===== src/rtl/bus_arbiter_pkg.sv =====
// Shared arbiter header: bus widths, FSM encoding, timeout counter width.
// Used by bus_arbiter, bus_arbiter_if and bus_timeout_cnt.
package bus_arbiter_pkg;

   localparam int AW   = 32;
   localparam int DW   = 32;
   localparam int TO_W = 8;

   typedef enum logic [1:0] {
      IDLE    = 2'b00,
      GNT_IF  = 2'b01,
      GNT_MEM = 2'b10
   } arb_state_e;

   typedef enum logic {
      LG_IF  = 1'b0,
      LG_MEM = 1'b1
   } arb_mst_e;

   // Grant state that belongs to a master id
   function automatic arb_state_e gnt_of(arb_mst_e m);
      return (m == LG_MEM) ? GNT_MEM : GNT_IF;
   endfunction

endpackage


===== src/rtl/bus_arbiter_if.sv =====
// Fetch/memory request ports plus the shared bus port.
// slave = arbiter side, master = pipeline and bus-slave side.
interface bus_arbiter_if;
   import bus_arbiter_pkg::*;

   logic          if_req;
   logic [AW-1:0] if_addr;
   logic [DW-1:0] if_rd_data;
   logic          if_busy;
   logic          if_bus_err;

   logic          mem_req;
   logic          mem_rw;
   logic [AW-1:0] mem_addr;
   logic [DW-1:0] mem_wr_data;
   logic [DW-1:0] mem_rd_data;
   logic          mem_busy;
   logic          mem_bus_err;

   logic          bus_as;
   logic          bus_rw;
   logic [AW-1:0] bus_addr;
   logic [DW-1:0] bus_wr_data;
   logic          bus_rdy;
   logic [DW-1:0] bus_rd_data;

   modport slave (
      input  if_req, if_addr,
      output if_rd_data, if_busy, if_bus_err,
      input  mem_req, mem_rw, mem_addr, mem_wr_data,
      output mem_rd_data, mem_busy, mem_bus_err,
      output bus_as, bus_rw, bus_addr, bus_wr_data,
      input  bus_rdy, bus_rd_data
   );

   modport master (
      output if_req, if_addr,
      input  if_rd_data, if_busy, if_bus_err,
      output mem_req, mem_rw, mem_addr, mem_wr_data,
      input  mem_rd_data, mem_busy, mem_bus_err,
      input  bus_as, bus_rw, bus_addr, bus_wr_data,
      output bus_rdy, bus_rd_data
   );

endinterface


===== src/rtl/bus_timeout_cnt.sv =====
// Grant-cycle counter; expire_o flags the last allowed cycle.
// TIMEOUT_CYC must be in 1..255.
module bus_timeout_cnt
   import bus_arbiter_pkg::*;
#(
   parameter int TIMEOUT_CYC = 255
) (
   input  logic clk,
   input  logic reset,
   input  logic clr_i,
   input  logic en_i,
   output logic expire_o
);

   localparam logic [TO_W-1:0] LIM = TO_W'(TIMEOUT_CYC - 1);

   logic [TO_W-1:0] cnt_q;
   logic [TO_W-1:0] cnt_d;

   // Clear has priority over counting
   always_comb begin
      cnt_d = cnt_q;
      if (clr_i)     cnt_d = '0;
      else if (en_i) cnt_d = cnt_q + 1'b1;
   end

   // Count register
   always_ff @(posedge clk or negedge reset) begin
      if (!reset) cnt_q <= '0;
      else        cnt_q <= cnt_d;
   end

   assign expire_o = (cnt_q == LIM);

endmodule


===== src/rtl/bus_arbiter.sv =====
// Shared-bus arbiter between fetch and memory stages, with timeout.
// BUS_ARB_RR_EN: round-robin on ties; default is fixed MEM-over-IF.
module bus_arbiter
   import bus_arbiter_pkg::*;
#(
   parameter int TIMEOUT_CYC = 255
) (
   input  logic         clk,
   input  logic         reset,
   bus_arbiter_if.slave bus
);

   arb_state_e    state_q, state_d;
   arb_state_e    idle_pick;
   logic          bus_as_q;
   logic [DW-1:0] if_rd_q, mem_rd_q;
   logic          gnt_if, gnt_mem, in_gnt;
   logic          done, expire, to;
   logic          cnt_clr, cnt_en;
   logic          any_req;

   assign gnt_if  = (state_q == GNT_IF);
   assign gnt_mem = (state_q == GNT_MEM);
   assign in_gnt  = gnt_if | gnt_mem;
   assign done    = in_gnt & bus.bus_rdy;
   assign to      = in_gnt & ~bus.bus_rdy & expire;
   assign cnt_clr = ~in_gnt | done | to;
   assign cnt_en  = in_gnt & ~bus.bus_rdy;
   assign any_req = bus.if_req | bus.mem_req;

`ifdef BUS_ARB_RR_EN
   arb_mst_e lg_q;

   // Tie goes to the master not granted last
   always_comb begin
      idle_pick = bus.mem_req ? GNT_MEM : GNT_IF;
      if (bus.if_req && bus.mem_req)
         idle_pick = (lg_q == LG_MEM) ? gnt_of(LG_IF)
                                      : gnt_of(LG_MEM);
   end
`else
   // Fixed priority: the older instruction (MEM) wins
   always_comb begin
      idle_pick = bus.mem_req ? GNT_MEM : GNT_IF;
   end
`endif

   // Next-state: other master first on completion, abort on timeout
   always_comb begin
      state_d = state_q;
      unique case (state_q)
         IDLE: begin
            if (any_req) state_d = idle_pick;
         end
         GNT_IF: begin
            if (done)
               state_d = bus.mem_req ? GNT_MEM :
                         bus.if_req  ? GNT_IF  : IDLE;
            else if (to)
               state_d = IDLE;
         end
         GNT_MEM: begin
            if (done)
               state_d = bus.if_req  ? GNT_IF  :
                         bus.mem_req ? GNT_MEM : IDLE;
            else if (to)
               state_d = IDLE;
         end
         default: state_d = IDLE;
      endcase
   end

   // FSM state, address strobe and last-grant tracking
   always_ff @(posedge clk or negedge reset) begin
      if (!reset) begin
         state_q  <= IDLE;
         bus_as_q <= 1'b0;
`ifdef BUS_ARB_RR_EN
         lg_q     <= LG_IF;
`endif
      end else begin
         state_q  <= state_d;
         bus_as_q <= (state_d != IDLE);
`ifdef BUS_ARB_RR_EN
         if ((state_d != IDLE) && (!in_gnt || done))
            lg_q <= (state_d == GNT_MEM) ? LG_MEM : LG_IF;
`endif
      end
   end

   // Capture read data per master on completion
   always_ff @(posedge clk or negedge reset) begin
      if (!reset) begin
         if_rd_q  <= '0;
         mem_rd_q <= '0;
      end else begin
         if (gnt_if && bus.bus_rdy)  if_rd_q  <= bus.bus_rd_data;
         if (gnt_mem && bus.bus_rdy) mem_rd_q <= bus.bus_rd_data;
      end
   end

   // Bus fields follow the granted master, zero when idle
   always_comb begin
      bus.bus_rw      = 1'b0;
      bus.bus_addr    = '0;
      bus.bus_wr_data = '0;
      if (gnt_if) begin
         bus.bus_addr    = bus.if_addr;
      end else if (gnt_mem) begin
         bus.bus_rw      = bus.mem_rw;
         bus.bus_addr    = bus.mem_addr;
         bus.bus_wr_data = bus.mem_wr_data;
      end
   end

   assign bus.bus_as = bus_as_q;

   assign bus.if_busy  = bus.if_req
                       & ~(gnt_if & (bus.bus_rdy | expire));
   assign bus.mem_busy = bus.mem_req
                       & ~(gnt_mem & (bus.bus_rdy | expire));

   assign bus.if_bus_err  = gnt_if  & to;
   assign bus.mem_bus_err = gnt_mem & to;

   assign bus.if_rd_data  = (gnt_if && bus.bus_rdy)
                          ? bus.bus_rd_data : if_rd_q;
   assign bus.mem_rd_data = (gnt_mem && bus.bus_rdy)
                          ? bus.bus_rd_data : mem_rd_q;

   bus_timeout_cnt #(
      .TIMEOUT_CYC (TIMEOUT_CYC)
   ) u_to (
      .clk      (clk),
      .reset    (reset),
      .clr_i    (cnt_clr),
      .en_i     (cnt_en),
      .expire_o (expire)
   );

endmodule


===== src/flat_wrapper.sv =====
// flat-port wrapper written by rule: the top's interface ports become plain ports
module bus_arbiter_flat import bus_arbiter_pkg::*;
#(
   parameter int TIMEOUT_CYC = 255
)
  (clk, reset, bus_if_req, bus_if_addr, bus_if_rd_data, bus_if_busy, bus_if_bus_err, bus_mem_req, bus_mem_rw, bus_mem_addr, bus_mem_wr_data, bus_mem_rd_data, bus_mem_busy, bus_mem_bus_err, bus_bus_as, bus_bus_rw, bus_bus_addr, bus_bus_wr_data, bus_bus_rdy, bus_bus_rd_data);
  bus_arbiter_if bus_i ();
  input  logic clk;
  input  logic reset;
  input wire logic [$bits(bus_i.if_req)-1:0] bus_if_req;
  input wire logic [$bits(bus_i.if_addr)-1:0] bus_if_addr;
  output wire logic [$bits(bus_i.if_rd_data)-1:0] bus_if_rd_data;
  output wire logic [$bits(bus_i.if_busy)-1:0] bus_if_busy;
  output wire logic [$bits(bus_i.if_bus_err)-1:0] bus_if_bus_err;
  input wire logic [$bits(bus_i.mem_req)-1:0] bus_mem_req;
  input wire logic [$bits(bus_i.mem_rw)-1:0] bus_mem_rw;
  input wire logic [$bits(bus_i.mem_addr)-1:0] bus_mem_addr;
  input wire logic [$bits(bus_i.mem_wr_data)-1:0] bus_mem_wr_data;
  output wire logic [$bits(bus_i.mem_rd_data)-1:0] bus_mem_rd_data;
  output wire logic [$bits(bus_i.mem_busy)-1:0] bus_mem_busy;
  output wire logic [$bits(bus_i.mem_bus_err)-1:0] bus_mem_bus_err;
  output wire logic [$bits(bus_i.bus_as)-1:0] bus_bus_as;
  output wire logic [$bits(bus_i.bus_rw)-1:0] bus_bus_rw;
  output wire logic [$bits(bus_i.bus_addr)-1:0] bus_bus_addr;
  output wire logic [$bits(bus_i.bus_wr_data)-1:0] bus_bus_wr_data;
  input wire logic [$bits(bus_i.bus_rdy)-1:0] bus_bus_rdy;
  input wire logic [$bits(bus_i.bus_rd_data)-1:0] bus_bus_rd_data;
  assign bus_i.if_req = bus_if_req;
  assign bus_i.if_addr = bus_if_addr;
  assign bus_if_rd_data = bus_i.if_rd_data;
  assign bus_if_busy = bus_i.if_busy;
  assign bus_if_bus_err = bus_i.if_bus_err;
  assign bus_i.mem_req = bus_mem_req;
  assign bus_i.mem_rw = bus_mem_rw;
  assign bus_i.mem_addr = bus_mem_addr;
  assign bus_i.mem_wr_data = bus_mem_wr_data;
  assign bus_mem_rd_data = bus_i.mem_rd_data;
  assign bus_mem_busy = bus_i.mem_busy;
  assign bus_mem_bus_err = bus_i.mem_bus_err;
  assign bus_bus_as = bus_i.bus_as;
  assign bus_bus_rw = bus_i.bus_rw;
  assign bus_bus_addr = bus_i.bus_addr;
  assign bus_bus_wr_data = bus_i.bus_wr_data;
  assign bus_i.bus_rdy = bus_bus_rdy;
  assign bus_i.bus_rd_data = bus_bus_rd_data;
  bus_arbiter #(.TIMEOUT_CYC(TIMEOUT_CYC)) u_core (.clk(clk), .reset(reset), .bus(bus_i));
endmodule

===== config.mk =====
export PLATFORM = asap7
export DESIGN_NAME = bus_arbiter_flat
export DESIGN_NICKNAME = d
export VERILOG_FILES = /design/src/rtl/bus_arbiter_pkg.sv /design/src/rtl/bus_arbiter_if.sv /design/src/rtl/bus_timeout_cnt.sv /design/src/rtl/bus_arbiter.sv /design/src/flat_wrapper.sv
export SDC_FILE = /design/constraint.sdc
export NUM_CORES = 1
export LEC_CHECK = 0
export ABC_CLOCK_PERIOD_IN_PS = 345
export BUFFER_PORTS_ARGS = -buffer_cell BUFx2_ASAP7_75t_R
export CORE_ASPECT_RATIO = 1.75
export CORE_UTILIZATION = 46
export CORNER = TC
export CTS_BUF_LIST = BUFx4_ASAP7_75t_R
export CTS_CLUSTER_DIAMETER = 15
export DETAILED_ROUTE_END_ITERATION = 8
export PLACE_DENSITY_LB_ADDON = 0.08
export SYNTH_ARGS = -nofsm -noshare
export SYNTH_HDL_FRONTEND = slang
export SYNTH_SLANG_ARGS = --single-unit
export TNS_END_PERCENT = 5

===== constraint.sdc =====
# times in ps, capacitances in fF
create_clock -name clk -period 345 [get_ports clk]
set_input_delay 51.75 -clock clk [delete_from_list [all_inputs] [get_ports clk]]
set_output_delay 51.75 -clock clk [all_outputs]
set_load 0.5 [all_outputs]

==> flow_metrics.py, run 1 <==
metrics = {
    "critical_path": {
        "crit_start": "u_core.state_q[0]$_DFF_PN0_",
        "r2r_start": "u_core.u_to.cnt_q[0]$_DFF_PN0_",
        "worstReg2RegEnd": "u_core.u_to.cnt_q[7]$_DFF_PN0_",
        "r2r_setup_slack_ps": 78,
        "crit_end": "bus_if_rd_data[16]",
        "startpoint_type": "register",
        "cp_data_arrival_time_ps": 307,
        "critPathCaptureType": "output port",
        "worstPathMaxFanout": 5,
        "reg2regPathDepth": 5,
        "critPathKind": "reg2out",
        "worstPathRequired_ps": 293,
    },
    "cts": {
        "cts_tree": "done",
        "cts_sinks": 75,
        "insertion_delay_ps": 63,
        "cts_buffer_depth": 2,
        "root_buffer": "BUFx4",
        "cts_buffers": 9,
        "htree_num_levels": 3,
        "ctsHoldBuffers": 0,
        "clkTransAtPathRegs_ps": 25,
    },
    "final_layout": {
        "drive_gt1_share_pct": 55.8,
        "insertedDiodeCount": 0,
        "mostFrequentLayoutCells": "BUFx2, DFFASRHQNx1, TIEHIx1, NAND2x1, OA21x2",
        "multi_input_comb_area_um2": 23.9,
        "fin_nets": 831,
        "nFillCells": 686,
        "syn2layout_area_growth_pct": 53.1,
        "layout_commonest_cell": "BUFx2",
        "seqCellArea_um2": 28.4,
    },
    "timing": {
        "slew_headroom_pct": 52.4,
        "timing.final.crit_share_pct": 104,
        "setup_viol": 86,
        "whs_ps": 5.18,
        "period_minus_slack_ps": 359,
        "tightest_slew_ps": 152,
        "setup_ws_ps": -14.0,
        "skew_ps": 4.01,
        "fmax_mhz": 2790,
        "slew_violations": 0,
        "hold_viol": 0,
        "rsz0062_at_grt": "true",
    },
    "synth": {
        "ys_ff_latch": 75,
        "synth_seq_area_share_pct": 52.1,
        "syn_inst": 350,
        "synth_area_um2": 54.6,
        "yosysTopAreaCell": "DFFASRHQNx1",
        "yosys_warnings": 1,
        "ys_types": 20,
        "avgSynthCellArea_um2": 0.156,
        "synth_top_area_share_pct": 52.1,
        "synth.top_cells.by_area": "DFFASRHQNx1, OA21x2, NAND2x1",
    },
    "floorplan": {
        "die_h_um": 16.4,
        "die_x_um": 10.2,
        "initial_utilization_pct": 46.5,
        "rows": 53,
        "die_area_um2": 168,
        "ios": 268,
        "core_um2": 117,
    },
    "global_route": {
        "grt_pass1_vias": 4847,
        "grtUsageTotal_pct": 11.0,
        "grt-ovfl-total": 0,
        "grt_max_degree": 45,
        "grt_pass1_wl_mm": 2.35,
    },
    "routing": {
        "drcViolationCount": 0,
        "via_per_inst": 6.13,
        "dr.pass1.iters": 4,
        "drtAntennaViolNets": 0,
        "wl_per_cell_um": 1.94,
        "drt_iter0_markers": 194,
        "wl_mm": 1.57,
        "vias": 4950,
    },
    "pwr": {
        "powerDensity_nw_per_um2": 15000,
        "p_leak_nw": 63.8,
        "ir_worst_vdd_mv": 3.66,
        "fin_total_pwr_mw": 1.25,
    },
    "outcome": {
        "status": "complete, but fails checks",
        "violations": "setup timing",
    },
    "worst_hold_path": {
        "hold_path.class": "in2async",
    },
    "job": {
        "max_cap_violations": 0,
    },
    "place": {
        "io_buffers": 267,
        "place.gp.congestion": 0.568,
        "dp_hpwl_mm": 1.17,
    },
}
==> metal layers <==
| metal | wire, µm | GRT usage [%] | up-vias |
|---|---|---|---|
| M1 | - | - | 1829 |
| M4 | 270 | 5.83 | 109 |
| M2 | 490 | 22.2 | 2584 |
| M3 | 706 | 21.8 | 426 |
| M5 | 101 | 4.76 | 2 |
| M7 | 0 | 0 | - |
| M6 | 0 | 0 | 0 |
==> what timing repair did <==
action                                  in CTS  in global routing
gates cloned                                 8                  0
endpoints found under the setup margin     100                100
resized for setup                           40                  5
pin swaps                                    2                  5
setup buffers                                8                  0
==> Yosys cell counts <==
library cell	n
NAND2x1	68
AND3x1	39
INVx2	1
OR5x1	1
NOR2x1	2
DFFASRHQNx1	75
TIEHIx1	1
OAI21x1	3
BUFx2	20
BUFx3	7
AND2x2	8
OA21x2	67
AND2x4	1
OR3x1	7
INVx1	7
AO21x1	2
AO32x1	2
XOR2x2	2
OR2x2	4
AO22x1	33
==> final cells by class <==
type | instances | area share, %
sequential | 75 | 34.0
clock buffer | 9 | 1.10
tie | 75 | 3.92
multi-input combinational | 239 | 28.6
clock inverter | 7 | 0.645
timing repair buffer | 289 | 27.6
inverter | 8 | 0.453
tap | 106 | 3.70
==> critical path, stage by stage, from the launching register on <==
cell and delay (ps):
DFFASRHQNx1 73, BUFx3 28, OR3x2 41, BUFx6f 25
BUFx6f 22, NAND2x1 11, OA21x2 24, BUFx2 18
==> through the flow <==
| step | TNS, ps | setup slack, ps | cell area [µm²] | util [%] | std cells |
|---|---|---|---|---|---|
| final | -661 | -14.0 | 83.6 | 71.2 | 808 |
| after global routing | -1785 | -25.8 | 83.6 | 71.2 | 808 |
| after CTS | -394 | -10.3 | 83.3 | 70.9 | 808 |
| after detailed placement | 0 | 33.9 | 79.0 | 67.3 | 776 |
| after global placement | 0 | 39.6 | 79.0 | 67.3 | 776 |
| after floorplan | 0 | 67.5 | 57.9 | - | 424 |
==> worst min path at each step <==
stage | startpoint | end | slack, ps
6_report | reset | u_core.mem_rd_q[23]$_DFF_PN0_ | 5
5_1_grt | reset | u_core.u_to.cnt_q[4]$_DFF_PN0_ | 5
4_1_cts | bus_bus_rd_data[28] | u_core.mem_rd_q[28]$_DFF_PN0_ | 8
3_5_place_dp | u_core.if_rd_q[1]$_DFF_PN0_ | u_core.if_rd_q[1]$_DFF_PN0_ | 67
3_3_place_gp | u_core.if_rd_q[2]$_DFF_PN0_ | u_core.if_rd_q[2]$_DFF_PN0_ | 67
2_1_floorplan | reset | u_core.bus.bus_as$_DFF_PN0_ | 31
==> kinds of logic after synthesis <==
logic type      synth area share, %
compound gates                 21.8
xor+xnor                      0.587
buf+inv                        4.46
flops                          52.1
other cells                  0.0801
simple gates                   21.0
==> sequential cells by signal, summed over array words and instances, names as in the netlist <==
name,flops
u_core.u_to.cnt_q,8
u_core.state_q,2
u_core.bus.bus_as,1
u_core.if_rd_q,32
u_core.mem_rd_q,32
==> where the power goes <==
group / switching (mW) / internal (mW) / leakage, nW
clock network: 0.0944 / 0.0551 / 1.66
logic: 0.246 / 0.373 / 48.3
registers: 0.0563 / 0.428 / 13.8
Note: power is estimated with default switching activity, not from simulation.
==> run 2: changes to the inputs <==
--- a/config.mk
+++ b/config.mk
@@ -7,7 +7,7 @@
 export LEC_CHECK = 0
 export ABC_CLOCK_PERIOD_IN_PS = 345
 export BUFFER_PORTS_ARGS = -buffer_cell BUFx2_ASAP7_75t_R
-export CORE_ASPECT_RATIO = 1.75
+export CORE_ASPECT_RATIO = 1.4
 export CORE_UTILIZATION = 46
 export CORNER = TC
 export CTS_BUF_LIST = BUFx4_ASAP7_75t_R
==> run 2 against run 1 <==
Net effect:
- the run still ends with setup timing unresolved
- fmax rose by 3.0%
- via count fell by 0.73%
- final cell count fell by 1.5%
- sequential share of layout area barely moved
- sequential power rose by 1%
- clock power rose by 3%
- largest power group unchanged
==> flow_metrics.py, run 2 (same netlist as run 1, synthesis figures left out) <==
metrics = {
    "cts": {
        "cts_buffers": 9,
        "htree_num_levels": 3,
        "insertion_delay_ps": 63,
        "clkTransAtPathRegs_ps": 24,
        "cts_sinks": 75,
        "root_buffer": "BUFx4",
        "cts_buffer_depth": 2,
        "cts_tree": "done",
    },
    "critical_path": {
        "critPathKind": "reg2out",
        "critPathCaptureType": "output port",
        "worstPathRequired_ps": 293,
        "reg2regPathDepth": 5,
        "startpoint_type": "register",
        "cp_data_arrival_time_ps": 297,
        "worstPathMaxFanout": 4,
    },
    "timing": {
        "period_minus_slack_ps": 348,
        "rsz0062_at_grt": "true",
        "tightest_slew_ps": 167,
        "setup_viol": 7,
        "slew_headroom_pct": 47.8,
        "timing.final.crit_share_pct": 101,
        "setup_ws_ps": -3.45,
        "fmax_mhz": 2870,
        "skew_ps": 4.23,
        "slew_violations": 0,
        "whs_ps": 10.5,
        "hold_viol": 0,
    },
    "global_route": {
        "grtUsageTotal_pct": 11.1,
        "grt_pass1_wl_mm": 2.38,
        "grt-ovfl-total": 0,
        "grt_pass1_vias": 4571,
        "grt_max_degree": 39,
    },
    "final_layout": {
        "fin_nets": 831,
        "mostFrequentLayoutCells": "BUFx2, DFFASRHQNx1, TIEHIx1, OA21x2, NAND2x1",
        "biggestRegsByFlops": "u_core.if_rd_q x32, u_core.mem_rd_q x32, u_core.u_to.cnt_q x8",
        "syn2layout_area_growth_pct": 53.0,
        "drive_gt1_share_pct": 57.1,
        "final_cells": 796,
        "layout_commonest_cell": "BUFx2",
        "insertedDiodeCount": 0,
    },
    "place": {
        "place_inst": 766,
        "dp_hpwl_mm": 1.21,
        "dp_slack_ps": 34.1,
        "place.gp.congestion": 0.554,
        "io_buffers": 267,
    },
    "outcome": {
        "violations": "setup timing",
        "status": "complete, but fails checks",
    },
    "floorplan": {
        "initial_utilization_pct": 46.9,
        "core_um2": 116,
        "rows": 47,
        "die_h_um": 14.9,
        "die_area_um2": 167,
        "ios": 268,
        "die_x_um": 11.2,
    },
    "routing": {
        "drcViolationCount": 0,
        "wl_m4_um": 260,
        "via_per_inst": 6.17,
        "wl_mm": 1.60,
        "drtAntennaViolNets": 0,
        "drt-m2-wl_um": 528,
        "drt_iter0_markers": 94,
        "dr.pass1.iters": 3,
        "dr_wl_m3_um": 736,
        "vias": 4914,
        "wl_per_cell_um": 2.01,
    },
    "pwr": {
        "pwr-share-clk_pct": 12.1,
        "p_seq_share_pct": 38.7,
        "power_frac_comb_pct": 49.2,
        "p_int_uw": 874,
        "p_sw_share_pct": 31.0,
        "fin_total_pwr_mw": 1.27,
        "ir_worst_vdd_mv": 3.59,
        "power_switching_uw": 392,
        "powerDensity_nw_per_um2": 15200,
        "p_leak_nw": 63.4,
    },
    "worst_hold_path": {
        "min_path_cells": 2,
        "hold_path.class": "in2reg",
    },
    "job": {
        "max_cap_violations": 0,
    },
}
-- run 2: cell count changes in the layout (fill, tap and decap cells not counted), sizes merged --
| cell | previous run | this run |
|---|---|---|
| BUF | 298 | 302 |
| INV | 15 | 11 |
-- run 2: critical path, stage by stage, from the launching register on --
cell	delay, ps
DFFASRHQNx1	74
OR3x1	35
OR5x1	56
AND2x4	28
OA21x2	23
BUFx3	17
-- run 2: power groups by stage --
stage | Clock, mW | Sequential, mW | Combinational [mW]
after floorplan | 0 | 0.485 | 0.350
after global placement | 0 | 0.491 | 0.581
after detailed placement | 0 | 0.491 | 0.586
after CTS | 0.155 | 0.483 | 0.601
after global routing | 0.162 | 0.495 | 0.656
final | 0.154 | 0.490 | 0.622
-- run 2: repair_timing --
action	4_1_cts	5_1_grt
setup buffers	2	7
resized for setup	20	29
pin swaps	5	4
hold buffers	0	0
setup endpoints to repair	96	100
cloned	2	3
hold endpoints to repair	0	0
-- run 2: path summary, 6_finish.rpt --
kind	from	end	slack, ps
min in group asynchronous	reset	u_core.mem_rd_q[13]$_DFF_PN0_	12
max in group asynchronous	reset	u_core.mem_rd_q[17]$_DFF_PN0_	234
min reg2reg	u_core.if_rd_q[5]$_DFF_PN0_	u_core.if_rd_q[5]$_DFF_PN0_	66
min	bus_bus_rd_data[24]	u_core.mem_rd_q[24]$_DFF_PN0_	10
max	u_core.u_to.cnt_q[4]$_DFF_PN0_	bus_if_busy	-3
max reg2reg	u_core.u_to.cnt_q[0]$_DFF_PN0_	u_core.u_to.cnt_q[7]$_DFF_PN0_	80
-- run 2: metal layers --
layer / vias up / GRT usage, %
M1: 1829 / -
M4: 103 / 6.00
M7: - / 0
M2: 2553 / 24.1
M5: 2 / 3.91
M6: 0 / 0
M3: 427 / 20.9
-- run 2: layout make-up --
type / instances / area [µm²]
tie cells: 75 / 3.28
clock inverters: 3 / 0.190
well taps: 94 / 2.74
clock buffers: 13 / 1.33
flip-flops and latches: 75 / 28.4
repair buffers: 289 / 22.7
multi-input cells: 239 / 24.5
inverters: 8 / 0.379
fillers: 650 / 33.0
-- run 2: stage by stage --
stage | setup TNS, ps | util, % | cell area (µm²)
2_1_floorplan | 0 | - | 57.9
3_3_place_gp | 0 | 67.7 | 78.9
3_5_place_dp | 0 | 67.7 | 78.9
4_1_cts | -39.4 | 69.8 | 81.3
5_1_grt | -877 | 71.7 | 83.5
6_report | -9.28 | 71.7 | 83.5
==> run 3: changes to the inputs <==
--- a/config.mk
+++ b/config.mk
@@ -5,14 +5,15 @@
 export SDC_FILE = /design/constraint.sdc
 export NUM_CORES = 1
 export LEC_CHECK = 0
-export ABC_CLOCK_PERIOD_IN_PS = 345
+export ABC_CLOCK_PERIOD_IN_PS = 415
 export BUFFER_PORTS_ARGS = -buffer_cell BUFx2_ASAP7_75t_R
 export CORE_ASPECT_RATIO = 1.4
-export CORE_UTILIZATION = 46
+export CORE_UTILIZATION = 50
 export CORNER = TC
 export CTS_BUF_LIST = BUFx4_ASAP7_75t_R
 export CTS_CLUSTER_DIAMETER = 15
 export DETAILED_ROUTE_END_ITERATION = 8
+export GPL_TIMING_DRIVEN = 0
 export PLACE_DENSITY_LB_ADDON = 0.08
 export SYNTH_ARGS = -nofsm -noshare
 export SYNTH_HDL_FRONTEND = slang
==> constraint.sdc (replaced) <==
# times in ps, capacitances in fF
create_clock -name clk -period 415 [get_ports clk]
set_input_delay 62.25 -clock clk [delete_from_list [all_inputs] [get_ports clk]]
set_output_delay 62.25 -clock clk [all_outputs]
set_load 0.5 [all_outputs]
==> run 3 against run 2 <==
Net effect:
- the flow now finishes without violations
- sequential share of layout area is 0.60 points higher
- clock power is 18% lower
- non-clock buffer count is 7 higher
- count of clock-buffer cells in the layout stayed put
- power is 19% lower
- final cell count is 0.38% higher
- final area is 1.7% lower
- core utilization is 5.1 points higher
- hold slack worse by 5.0 ps
==> flow_metrics.py, run 3 (same netlist as run 1, synthesis figures left out) <==
metrics = {
    "final_layout": {
        "multi_input_comb_area_um2": 23.7,
        "syn2layout_area_growth_pct": 50.3,
        "insertedDiodeCount": 0,
        "fin_nets": 838,
        "biggestRegsByFlops": "u_core.if_rd_q x32, u_core.mem_rd_q x32, u_core.u_to.cnt_q x8",
        "drive_gt1_share_pct": 55.7,
        "seqCellArea_um2": 28.4,
        "nFillCells": 585,
        "layout_commonest_cell": "BUFx2",
        "mostFrequentLayoutCells": "BUFx2, DFFASRHQNx1, TIEHIx1, NAND2x1, OA21x2",
    },
    "routing": {
        "wl_mm": 1.58,
        "drt-m2-wl_um": 522,
        "wl_per_cell_um": 1.98,
        "via_per_inst": 6.29,
        "dr.pass1.iters": 3,
        "drt_iter0_markers": 41,
        "vias": 5028,
        "dr_wl_m3_um": 693,
        "drtAntennaViolNets": 0,
        "wl_m4_um": 276,
        "drcViolationCount": 0,
    },
    "floorplan": {
        "ios": 268,
        "rows": 45,
        "die_h_um": 14.4,
        "initial_utilization_pct": 51.1,
        "die_x_um": 10.8,
        "die_area_um2": 156,
        "core_um2": 107,
    },
    "timing": {
        "slew_violations": 0,
        "tightest_slew_ps": 91.4,
        "setup_viol": 0,
        "slew_headroom_pct": 71.5,
        "fmax_mhz": 2510,
        "whs_ps": 5.51,
        "setup_tns_ps": 0,
        "hold_viol": 0,
        "timing.final.crit_share_pct": 96.2,
        "rsz0062_at_grt": "false",
        "period_minus_slack_ps": 399,
        "skew_ps": 3.14,
    },
    "cts": {
        "root_buffer": "BUFx4",
        "ctsHoldBuffers": 0,
        "cts_tree": "done",
        "cts_resized": 0,
        "insertion_delay_ps": 62,
        "cts_buffers": 9,
        "htree_num_levels": 3,
        "post_cts.repair.setup_buffers": 0,
        "clkTransAtPathRegs_ps": 23,
        "cts_buffer_depth": 2,
        "cts_sinks": 75,
    },
    "critical_path": {
        "critPathCaptureType": "output port",
        "worstPathRequired_ps": 353,
        "crit_end": "bus_if_rd_data[1]",
        "startpoint_type": "register",
        "r2r_setup_slack_ps": 142,
        "reg2regPathDepth": 6,
        "crit_start": "u_core.state_q[1]$_DFF_PN0_",
        "worstPathMaxFanout": 10,
        "critPathKind": "reg2out",
        "worstReg2RegEnd": "u_core.if_rd_q[1]$_DFF_PN0_",
        "cp_data_arrival_time_ps": 337,
        "r2r_start": "u_core.state_q[1]$_DFF_PN0_",
    },
    "place": {
        "place.gp.congestion": 0.589,
        "io_buffers": 267,
        "dp_hpwl_mm": 1.29,
    },
    "worst_hold_path": {
        "hold_path.class": "in2async",
    },
    "global_route": {
        "grt_max_degree": 76,
        "grt-ovfl-total": 0,
        "grt_pass1_vias": 4774,
        "grt_pass1_wl_mm": 2.45,
        "grtUsageTotal_pct": 12.1,
    },
    "outcome": {
        "status": "complete, no violations",
    },
    "pwr": {
        "powerDensity_nw_per_um2": 12500,
        "p_leak_nw": 59.3,
        "ir_worst_vdd_mv": 3.60,
    },
    "job": {
        "max_cap_violations": 0,
    },
}
[run 3: cell types whose count changed in the layout (fill, tap and decap cells not counted), sizes merged]
cell,delta
BUF,+7
[run 3: power breakdown]
| part | switching [mW] | leakage [nW] | internal [mW] |
|---|---|---|---|
| Clock | 0.0681 | 1.73 | 0.0579 |
| Combinational | 0.205 | 43.7 | 0.298 |
| Sequential | 0.0455 | 13.8 | 0.356 |
| Total | 0.318 | 59.3 | 0.712 |
[run 3: cell type report]
type | instances | area share [%]
tie cells | 75 | 4.00
clock inverters | 3 | 0.231
repair buffers | 269 | 24.5
plain buffers | 27 | 2.52
inverters | 8 | 0.444
well taps | 90 | 3.20
flip-flops and latches | 75 | 34.6
multi-input cells | 239 | 28.9
clock buffers | 13 | 1.62
[run 3: critical path, stage by stage (launching register included)]
cell         delay [ps]
DFFASRHQNx1          81
INVx2                31
OR3x1                35
BUFx3                29
BUFx3                37
NAND2x1              16
OA21x2               26
BUFx2                19
[run 3: worst min-delay path by stage]
stage                                               end  slack, ps  cells past startpoint
after CTS                 u_core.mem_rd_q[14]$_DFF_PN0_         22                      2
after global placement     u_core.mem_rd_q[1]$_DFF_PN0_         67                      2
after floorplan             u_core.bus.bus_as$_DFF_PN0_         41                      0
after detailed placement  u_core.mem_rd_q[14]$_DFF_PN0_         67                      2
after global routing      u_core.mem_rd_q[17]$_DFF_PN0_          6                      1
final                      u_core.if_rd_q[16]$_DFF_PN0_          6                      1
[run 3: metal layers]
metal | GRT usage [%] | vias to the layer above
M7 | 0 | -
M6 | 0 | 0
M5 | 4.93 | 2
M4 | 7.99 | 105
M3 | 22.1 | 474
M2 | 25.3 | 2604
M1 | - | 1843
[run 3: metrics by stage]
stage	total power [mW]	util, %	std cells	worst slack (ps)	area (µm²)
2_1_floorplan	0.694	-	424	127	57.9
3_3_place_gp	0.901	74.8	781	80.4	79.9
3_5_place_dp	0.909	74.8	781	78.8	79.9
4_1_cts	1.03	76.2	797	17.0	81.5
5_1_grt	1.07	76.8	799	3.47	82.1
6_report	1.03	76.8	799	15.8	82.1
